## config.mk

```make
export PLATFORM = asap7
export DESIGN_NAME = led_zone_mean
export DESIGN_NICKNAME = d
export VERILOG_FILES = /design/src/rtl/led_zone_mean.sv
export SDC_FILE = /design/constraint.sdc
export NUM_CORES = 2
export LEC_CHECK = 0
export BUFFER_PORTS_ARGS = -buffer_cell BUFx2_ASAP7_75t_R
export CAP_MARGIN = 30
export CORE_ASPECT_RATIO = 0.5
export CORE_MARGIN = 1
export CORE_UTILIZATION = 30
export CORNER = WC
export CTS_CLUSTER_SIZE = 12
export DETAILED_ROUTE_END_ITERATION = 6
export GPL_TIMING_DRIVEN = 0
export PLACE_DENSITY_LB_ADDON = 0.1
export SYNTH_ARGS = -nofsm -noshare
export SYNTH_HDL_FRONTEND = slang
export SYNTH_SLANG_ARGS = --single-unit
```

## constraint.sdc

```tcl
# times in ps, capacitances in fF
create_clock -name clk -period 1820 [get_ports clk]
set_input_delay 455 -clock clk [delete_from_list [all_inputs] [get_ports clk]]
set_output_delay 455 -clock clk [all_outputs]
set_load 1 [all_outputs]
```

## src/rtl/led_zone_mean.sv

```systemverilog
// rtl/led_zone_mean.sv - per-zone RGB frame accumulator with serial mean divider
module led_zone_mean #(
    parameter int H_ACT = 1920,
    parameter int V_ACT = 1080
) (
    input  logic       clk,
    input  logic       rst,
    input  logic       pix_vld,
    input  logic       pix_sof,
    input  logic       pix_eol,
    input  logic [7:0] pix_r,
    input  logic [7:0] pix_g,
    input  logic [7:0] pix_b,
    output logic [3:0] mean_r [8],
    output logic [3:0] mean_g [8],
    output logic [3:0] mean_b [8],
    output logic       mean_vld,
    output logic       frm_err,
    output logic       ovf_err
);

    localparam int ZONE_W = H_ACT / 8;
    localparam int N      = ZONE_W * V_ACT;
    localparam int ACC_W  = 8 + $clog2(N + 1);
    localparam int COL_W  = $clog2(H_ACT + 1);
    localparam int LINE_W = $clog2(V_ACT + 1);
    localparam int SUB_W  = $clog2(ZONE_W + 1);
    localparam int NJOB   = 24;

    localparam logic [0:0] S_WAIT_SOF = 1'b0;
    localparam logic [0:0] S_ACC      = 1'b1;

    localparam logic [1:0] D_IDLE = 2'd0;
    localparam logic [1:0] D_DIV  = 2'd1;
    localparam logic [1:0] D_DONE = 2'd2;

    logic [0:0]        acc_st;
    logic [COL_W-1:0]  col;
    logic [SUB_W-1:0]  sub;
    logic [2:0]        zone;
    logic [LINE_W-1:0] line;
    logic [ACC_W-1:0]  sum     [NJOB];
    logic [ACC_W-1:0]  nxt_sum [NJOB];

    logic [1:0]        div_st;
    logic [4:0]        job;
    logic [3:0]        step;
    logic [ACC_W-1:0]  rem;
    logic [7:0]        quo;
    logic [ACC_W-1:0]  shadow  [NJOB];
    logic [3:0]        hold    [NJOB];

    logic              start;
    logic              active;
    logic              in_pic;
    logic              frame_end;
    logic [COL_W-1:0]  col_b;
    logic [SUB_W-1:0]  sub_b;
    logic [2:0]        zone_b;
    logic [LINE_W-1:0] line_b;

    // A sof beat sees a freshly cleared frame, so all "_b" values start from zero.
    always_comb begin
        start     = pix_vld && pix_sof;
        active    = pix_vld && (pix_sof || acc_st == S_ACC);
        col_b     = start ? '0 : col;
        sub_b     = start ? '0 : sub;
        zone_b    = start ? '0 : zone;
        line_b    = start ? '0 : line;
        in_pic    = col_b < COL_W'(H_ACT);
        frame_end = active && pix_eol && (line_b == LINE_W'(V_ACT - 1));
        for (int i = 0; i < NJOB; i++) begin
            nxt_sum[i] = start ? '0 : sum[i];
            if (active && in_pic && zone_b == 3'(i / 3)) begin
                if (i % 3 == 0)
                    nxt_sum[i] = nxt_sum[i] + ACC_W'(pix_r);
                else if (i % 3 == 1)
                    nxt_sum[i] = nxt_sum[i] + ACC_W'(pix_g);
                else
                    nxt_sum[i] = nxt_sum[i] + ACC_W'(pix_b);
            end
        end
    end

    always_ff @(posedge clk) begin
        if (rst) begin
            acc_st  <= S_WAIT_SOF;
            col     <= '0;
            sub     <= '0;
            zone    <= '0;
            line    <= '0;
            frm_err <= 1'b0;
            ovf_err <= 1'b0;
            for (int i = 0; i < NJOB; i++) sum[i] <= '0;
        end else begin
            frm_err <= pix_vld && pix_sof && (acc_st == S_ACC);
            ovf_err <= frame_end && (div_st != D_IDLE);
            if (active) begin
                for (int i = 0; i < NJOB; i++) sum[i] <= nxt_sum[i];
                acc_st <= frame_end ? S_WAIT_SOF : S_ACC;
                col    <= col_b;
                sub    <= sub_b;
                zone   <= zone_b;
                line   <= line_b;
                if (pix_eol) begin
                    col  <= '0;
                    sub  <= '0;
                    zone <= '0;
                    line <= line_b + LINE_W'(1);
                end else if (in_pic) begin
                    // Zone advances via a wrapping sub-counter instead of col/ZONE_W.
                    col <= col_b + COL_W'(1);
                    if (sub_b == SUB_W'(ZONE_W - 1)) begin
                        sub  <= '0;
                        zone <= zone_b + 3'd1;
                    end else begin
                        sub <= sub_b + SUB_W'(1);
                    end
                end
            end
        end
    end

    logic [3:0]       k;
    logic [ACC_W-1:0] dsr;
    logic [ACC_W-1:0] rem_n;
    logic [7:0]       quo_n;

    // One restoring-division bit per cycle: step 1..8 resolves quotient bit 7..0.
    always_comb begin
        k     = 4'd8 - step;
        dsr   = ACC_W'(N) << k;
        rem_n = rem;
        quo_n = quo;
        if (rem >= dsr) begin
            rem_n = rem - dsr;
            quo_n = quo | (8'd1 << k);
        end
    end

    always_ff @(posedge clk) begin
        if (rst) begin
            div_st   <= D_IDLE;
            job      <= '0;
            step     <= '0;
            rem      <= '0;
            quo      <= '0;
            mean_vld <= 1'b0;
            for (int i = 0; i < NJOB; i++) begin
                shadow[i] <= '0;
                hold[i]   <= '0;
            end
            for (int z = 0; z < 8; z++) begin
                mean_r[z] <= '0;
                mean_g[z] <= '0;
                mean_b[z] <= '0;
            end
        end else begin
            mean_vld <= 1'b0;
            case (div_st)
                D_IDLE: begin
                    if (frame_end) begin
                        for (int i = 0; i < NJOB; i++) shadow[i] <= nxt_sum[i];
                        div_st <= D_DIV;
                        job    <= '0;
                        step   <= '0;
                    end
                end
                D_DIV: begin
                    if (step == 4'd0) begin
                        rem  <= shadow[job];
                        quo  <= '0;
                        step <= 4'd1;
                    end else begin
                        rem <= rem_n;
                        quo <= quo_n;
                        if (step == 4'd8) begin
                            hold[job] <= quo_n[7:4];
                            step      <= 4'd0;
                            if (job == 5'(NJOB - 1))
                                div_st <= D_DONE;
                            else
                                job <= job + 5'd1;
                        end else begin
                            step <= step + 4'd1;
                        end
                    end
                end
                D_DONE: begin
                    for (int z = 0; z < 8; z++) begin
                        mean_r[z] <= hold[3*z];
                        mean_g[z] <= hold[3*z+1];
                        mean_b[z] <= hold[3*z+2];
                    end
                    mean_vld <= 1'b1;
                    div_st   <= D_IDLE;
                end
                default: div_st <= D_IDLE;
            endcase
        end
    end

endmodule

```

=== Yosys cells after proc, flatten, opt, wreduce, memory -nomap -nowiden ===
Memories as Yosys holds them, arrays and structs flattened. A register that Yosys moved wholly into a read port is not among the register bits.
Index checks and enable logic that the tools add are counted.

* Bits in registers: 82
* Bits in writable memories: 1344
* Bits of input ports: 29
* Output and inout port bits: 99
* Word-level logic and storage cells: 295
* Memories: 3

{| class="wikitable"
|+ Memories
! memory !! words !! bits a word !! read ports !! clocked after memory_dff !! write ports !! RTL line !! text
|-
| shadow || 24 || 26 || 1 || 1 || 24 || 50 || <nowiki>logic [ACC_W-1:0] shadow [NJOB];</nowiki>
|-
| sum || 24 || 26 || 24 || 0 || 24 || 42 || <nowiki>logic [ACC_W-1:0] sum [NJOB];</nowiki>
|-
| hold || 24 || 4 || 24 || 24 || 24 || 51 || <nowiki>logic [3:0] hold [NJOB];</nowiki>
|}

* $add $sub $neg: 32
* Magnitude comparators: 2
* Eq/ne operators: 18
* Shifts and indexed selects: 2
* Multiplexer cells: 148
* Bitwise operators: 49
* Reduce and logical (&&, ||, !) cells: 27

{| class="wikitable"
|+ Operators by type and width
! cell !! count
|-
| two-way mux 26 bit || 98
|-
| adder 26 x 8 -> 26 bit || 24
|-
| two-way mux 11 bit || 5
|-
| two-way mux 8 bit || 6
|-
| bitwise OR 1 bit || 48
|-
| two-way mux 5 bit || 7
|-
| greater-or-equal comparator 26 bit || 1
|-
| left shift 18 x 4 -> 26 bit (first input constant) || 1
|-
| subtractor 26 bit || 1
|-
| adder 11 x 1 -> 11 bit (second input constant) || 2
|-
| two-way mux 1 bit || 17
|-
| two-way mux 4 bit || 4
|-
| logical AND 1 bit || 15
|-
| == test 3 bit (second input constant) || 4
|-
| two-way mux 3 bit || 4
|-
| == test 11 bit (second input constant) || 1
|-
| < comparator 11 bit (second input constant) || 1
|-
| inequality test 2 bit (second input constant) || 5
|-
| case mux 5 bit (2 select lines) || 1
|-
| adder 8 x 1 -> 8 bit (second input constant) || 1
|-
| == test 8 bit (second input constant) || 1
|-
| two-way mux 2 bit || 4
|-
| bitwise OR 8 bit || 1
|-
| case mux 4 bit (2 select lines) || 1
|-
| other kinds (21) || 25
|}

=== Longest topological paths before layout ===
* Word-level depth: 9
* Depth in mapped cells: 26
* Gate-level depth less buffers: 14

=== Least setup slack after synthesis ===
Ideal clock, no wire load.

* Kind: input -> register
* Start point: in pix_sof
* End point: mem shadow[20][13] in the netlist's numbering
* Library setup time: 27.6 ps
* Data arrival time: 1629.3 ps
* Required time: 1792.4 ps
* Setup slack: 163.2 ps
* Stages: 26
* Path buffers: 12
* Cell sequence: BUFx6f > AND2x4 > BUFx6f > BUFx3 > BUFx3 > BUFx3 > BUFx3 > BUFx3 > BUFx2 > BUFx2 > BUFx2 > BUFx2 > OR3x1 > FAx1 > NOR2x1 > AO221x1 > AO21x1 > AO222x2 > AO21x1 > OR2x2 > OR4x1 > OR3x1 > OR3x1 > OAI21x1 > AO32x1 > BUFx2

{| class="wikitable"
|+ RTL lines
! what !! RTL line !! text
|-
| start: declaration || 9 || <nowiki>input logic pix_sof,</nowiki>
|-
| end: declaration || 50 ||
|}

==> qor.tcl <==
set qor(status) {finished, violations left}
set qor(failed_checks) {negative setup slack}
set qor(io_pins) 128
set qor(detailed_place_hpwl_mm) 42.1
set qor(yosysWarnings) 9
set qor(cts.sinks) 1348
set qor(worstReg2RegEnd) {shadow[11][10]}
set qor(cell_area_after_layout_um2) 1260
set qor(timing.critical_path.required_ps) 1966
set qor(start_util_pct) 30.2
set qor(ctsHoldBuffers) 0
set qor(finalMaxSlewViolations) 0
set qor(reg2reg_depth) 13
set qor(total_power_mw) 1.77
set qor(postSynthAreaPerCell_um2) 0.127
set qor(dominantRegCellSynth) {DFFHQNx1}
set qor(layout.filler_cells) 18400
set qor(async_flop_share_pct) 0
set qor(fin_util_pct) 32.5
set qor(die_width_um) 90.5
set qor(n_antenna_cell) 0
set qor(fin_cells) 10100
set qor(final_nets) 9577
set qor(overall_fraction_of_global_route_tracks_in_use_pct) 15.6
set qor(combined_area_of_the_multi_input_logic_cells_um2) 672
set qor(dpl-instance-area_um2) 1200
set qor(setup.worst_path.class) {input pin to register}
set qor(r2r_start) {acc_st}
set qor(firstDrtPassIters) 4
set qor(setup_ws_ps) -10.3
set qor(netlist-cell-type-count) 48
set qor(wl_per_cell_um) 5.64
set qor(insertion_delay_ps) 183
set qor(largest_net_degree_at_the_start_of_global_routing) 20
set qor(maximum_clock_path_buffer_count) 4
set qor(detailedRoute.firstIterationViolations) 2159
set qor(rsz0062_at_grt) {yes}
set qor(power.density_nw_per_um2) 1400
set qor(worst-path-max-fanout) 19
set qor(whs_path_depth) 1
set qor(first_global_vias) 76300
set qor(timing.final.crit_period_ps) 1830
set qor(power.static_leakage_nw) 18000
set qor(finalHoldWorstSlack_ps) 76.1
set qor(synth.area.top_cells) {DFFHQNx1 (33%), XNOR2x2 (8.9%), AO21x1 (6.2%)}
set qor(holdCritStartpoint) {shadow[10][18]}
set qor(clock_tree.root_cell) {BUFx24}
set qor(total_wirelength_mm) 57.0
set qor(cp_data_arrival_time_ps) 1976
set qor(die_height_um) 46.2
set qor(holdCritPathClass) {register to register}
set qor(final_estimated_routing_congestion_in_global_placement) 0.676
set qor(htree_num_levels) 4
set qor(netlist_top_cells_count) {DFFHQNx1 (1348), BUFx2 (976), AO21x1 (829)}
set qor(grt_first_pass_wirelength_mm) 71.0
set qor(vias_per_cell) 9.73
set qor(drtAntennaViolNets) 0
set qor(std_cell_rows) 163
set qor(timing.fmax_ghz) 0.546
set qor(placeableCoreArea_um2) 3890
set qor(place.port_buffers) 118
set qor(cts_tree) {done}
set qor(max-slew-margin-rel_pct) 0.341
set qor(setup.worst_path.start_class) {input pin}
set qor(critPathCaptureType) {register}
set qor(max-cap-violations) 0
set qor(reg2reg_setup_slack_ps) 829
set qor(numCtsBuffers) 138
set qor(timing.clock.skew_ps) 24.6
set qor(sequential_cell_area_fraction_in_the_yosys_report_pct) 33.5
set qor(synth.cell_area_um2) 1170
set qor(worst_hold_path.endpoint) {shadow[10][18]}
set qor(peakVddDrop_mv) 0.869
set qor(setup_tns_ps) -21.2
set qor(placed_cells_incl_taps) 9962
set qor(clk_pin_slew_worst_paths_ps) 17
set qor(synth.ff_latch_count) 1348
set qor(tightest_slew_ps) 319
set qor(timing.final.setup_violations) 3
set qor(sequential_cell_area_um2) 393
set qor(min_period_over_period_pct) 101
set qor(synth_largest_type_area_fraction_pct) 33.5
set qor(synthToLayoutAreaGrowth_pct) 7.68
set qor(mappedNetlistNets) 9314
set qor(grt_remaining_overflow) 0
set qor(timing.final.hold_violations) 0
set qor(layout-drive-gt1-share_pct) 36.2
set qor(place_worst_setup_slack_ps) -577
set qor(drc) 0
set qor(synthCells) 9266
set qor(yosysMostFrequentCell) {DFFHQNx1}
set qor(die-area_um2) 4180
set qor(vias) 98300
set qor(yosysTopAreaCell) {DFFHQNx1}
## power breakdown
group / total, mW / internal [mW] / switching [mW]
logic: 0.143 / 0.0358 / 0.0936
clock network: 0.921 / 0.620 / 0.299
registers: 0.706 / 0.699 / 0.00347
total: 1.77 / 1.35 / 0.396
## critical path: stages
cell      delay (ps)
BUFx6f            27
BUFx2             80
BUFx2            100
BUFx3             98
BUFx2            104
BUFx6f            86
BUFx3             89
BUFx2            104
AO21x1            62
FAx1              67
NAND2x1           36
AO221x1           56
AO21x1            43
AO221x1           53
AOI221x1          35
BUFx6f            42
NAND2x1           47
OR4x1             70
OR4x1             67
NOR2x1            28
XNOR2x2           53
AO32x1            37
BUFx2             28
## worst max-delay path by stage
stage                      to  cells past startpoint    start
2_1_floorplan  shadow[20][13]                     26  pix_sof
3_3_place_gp    shadow[6][25]                     26  pix_sof
3_5_place_dp    shadow[6][25]                     26  pix_sof
4_1_cts         shadow[6][25]                     25  pix_sof
5_1_grt        shadow[12][24]                     21  pix_sof
6_report        shadow[6][25]                     23  pix_vld
## cell usage in the layout, fill, tap and decap left out, types with 14 or more instances in the layout
cell and n:
DFFHQNx1 1348, BUFx2 1078, AO21x1 829, INVx1 783, XNOR2x2 649, NOR2x1 544, NAND2x1 488, AND2x2 466
OR3x1 408, OA211x2 404, OA21x2 343, OAI22x1 325, AO32x1 251, AND3x1 249, OAI21x1 243, OR4x1 151
BUFx24 143, AOI21x1 117, OR2x2 113, XOR2x2 112, AO22x1 79, OR5x1 53, AND4x1 49, MAJx2 41
AO221x1 32, AOI211x1 32, BUFx3 29, AOI22x1 21, FAx1 19, NOR3x1 18, NAND3x1 16, OA31x2 16
AND5x1 14
## layer usage
layer  GRT usage (%)  vias up  wire [um]
M7            0.0289        -         22
M6            0.0863        8         41
M5              2.98       22       1710
M4              8.80      819       7900
M3              29.2     7402      25200
M2              35.3    58000      22100
M1                 -    32100          -
## what timing repair did
action                                  in CTS  in global routing
pin swaps                                    2                  3
endpoints found under the setup margin     297                 32
setup buffers                                2                  2
gates resized for setup                     23                 21
gates cloned                                 0                  0
## final cells by class
cell class / instances / share of cell area (%)
buffer: 1003 / 5.92
clock buffer: 143 / 4.95
clock inverter: 3 / 0.0485
inverter: 784 / 2.71
multi-input combinational: 6127 / 53.2
sequential: 1348 / 31.1
tap: 573 / 1.32
timing repair buffer: 127 / 0.768
## flip-flops by register name, indices dropped and copies added, names as in the netlist, 4 cells and up, named ones only
register  cells
col          11
job           5
step          4
line         11
rem          19
sum         624
mean_b       32
hold         96
mean_r       32
shadow      456
sub           8
quo           4
mean_g       32
## kinds of logic (layout without fill, tap and decap cells)
logic type | Yosys count | in the layout | synth area share (%)
flops | 1348 | 1348 | 33.5
buf+inv | 1791 | 2060 | 9.25
simple gates | 2574 | 2574 | 19.8
compound gates | 2730 | 2730 | 26.2
fa+ha+maj | 60 | 60 | 0.789
xor+xnor | 763 | 763 | 10.4
No activity file was read; power rests on OpenSTA's default activity.
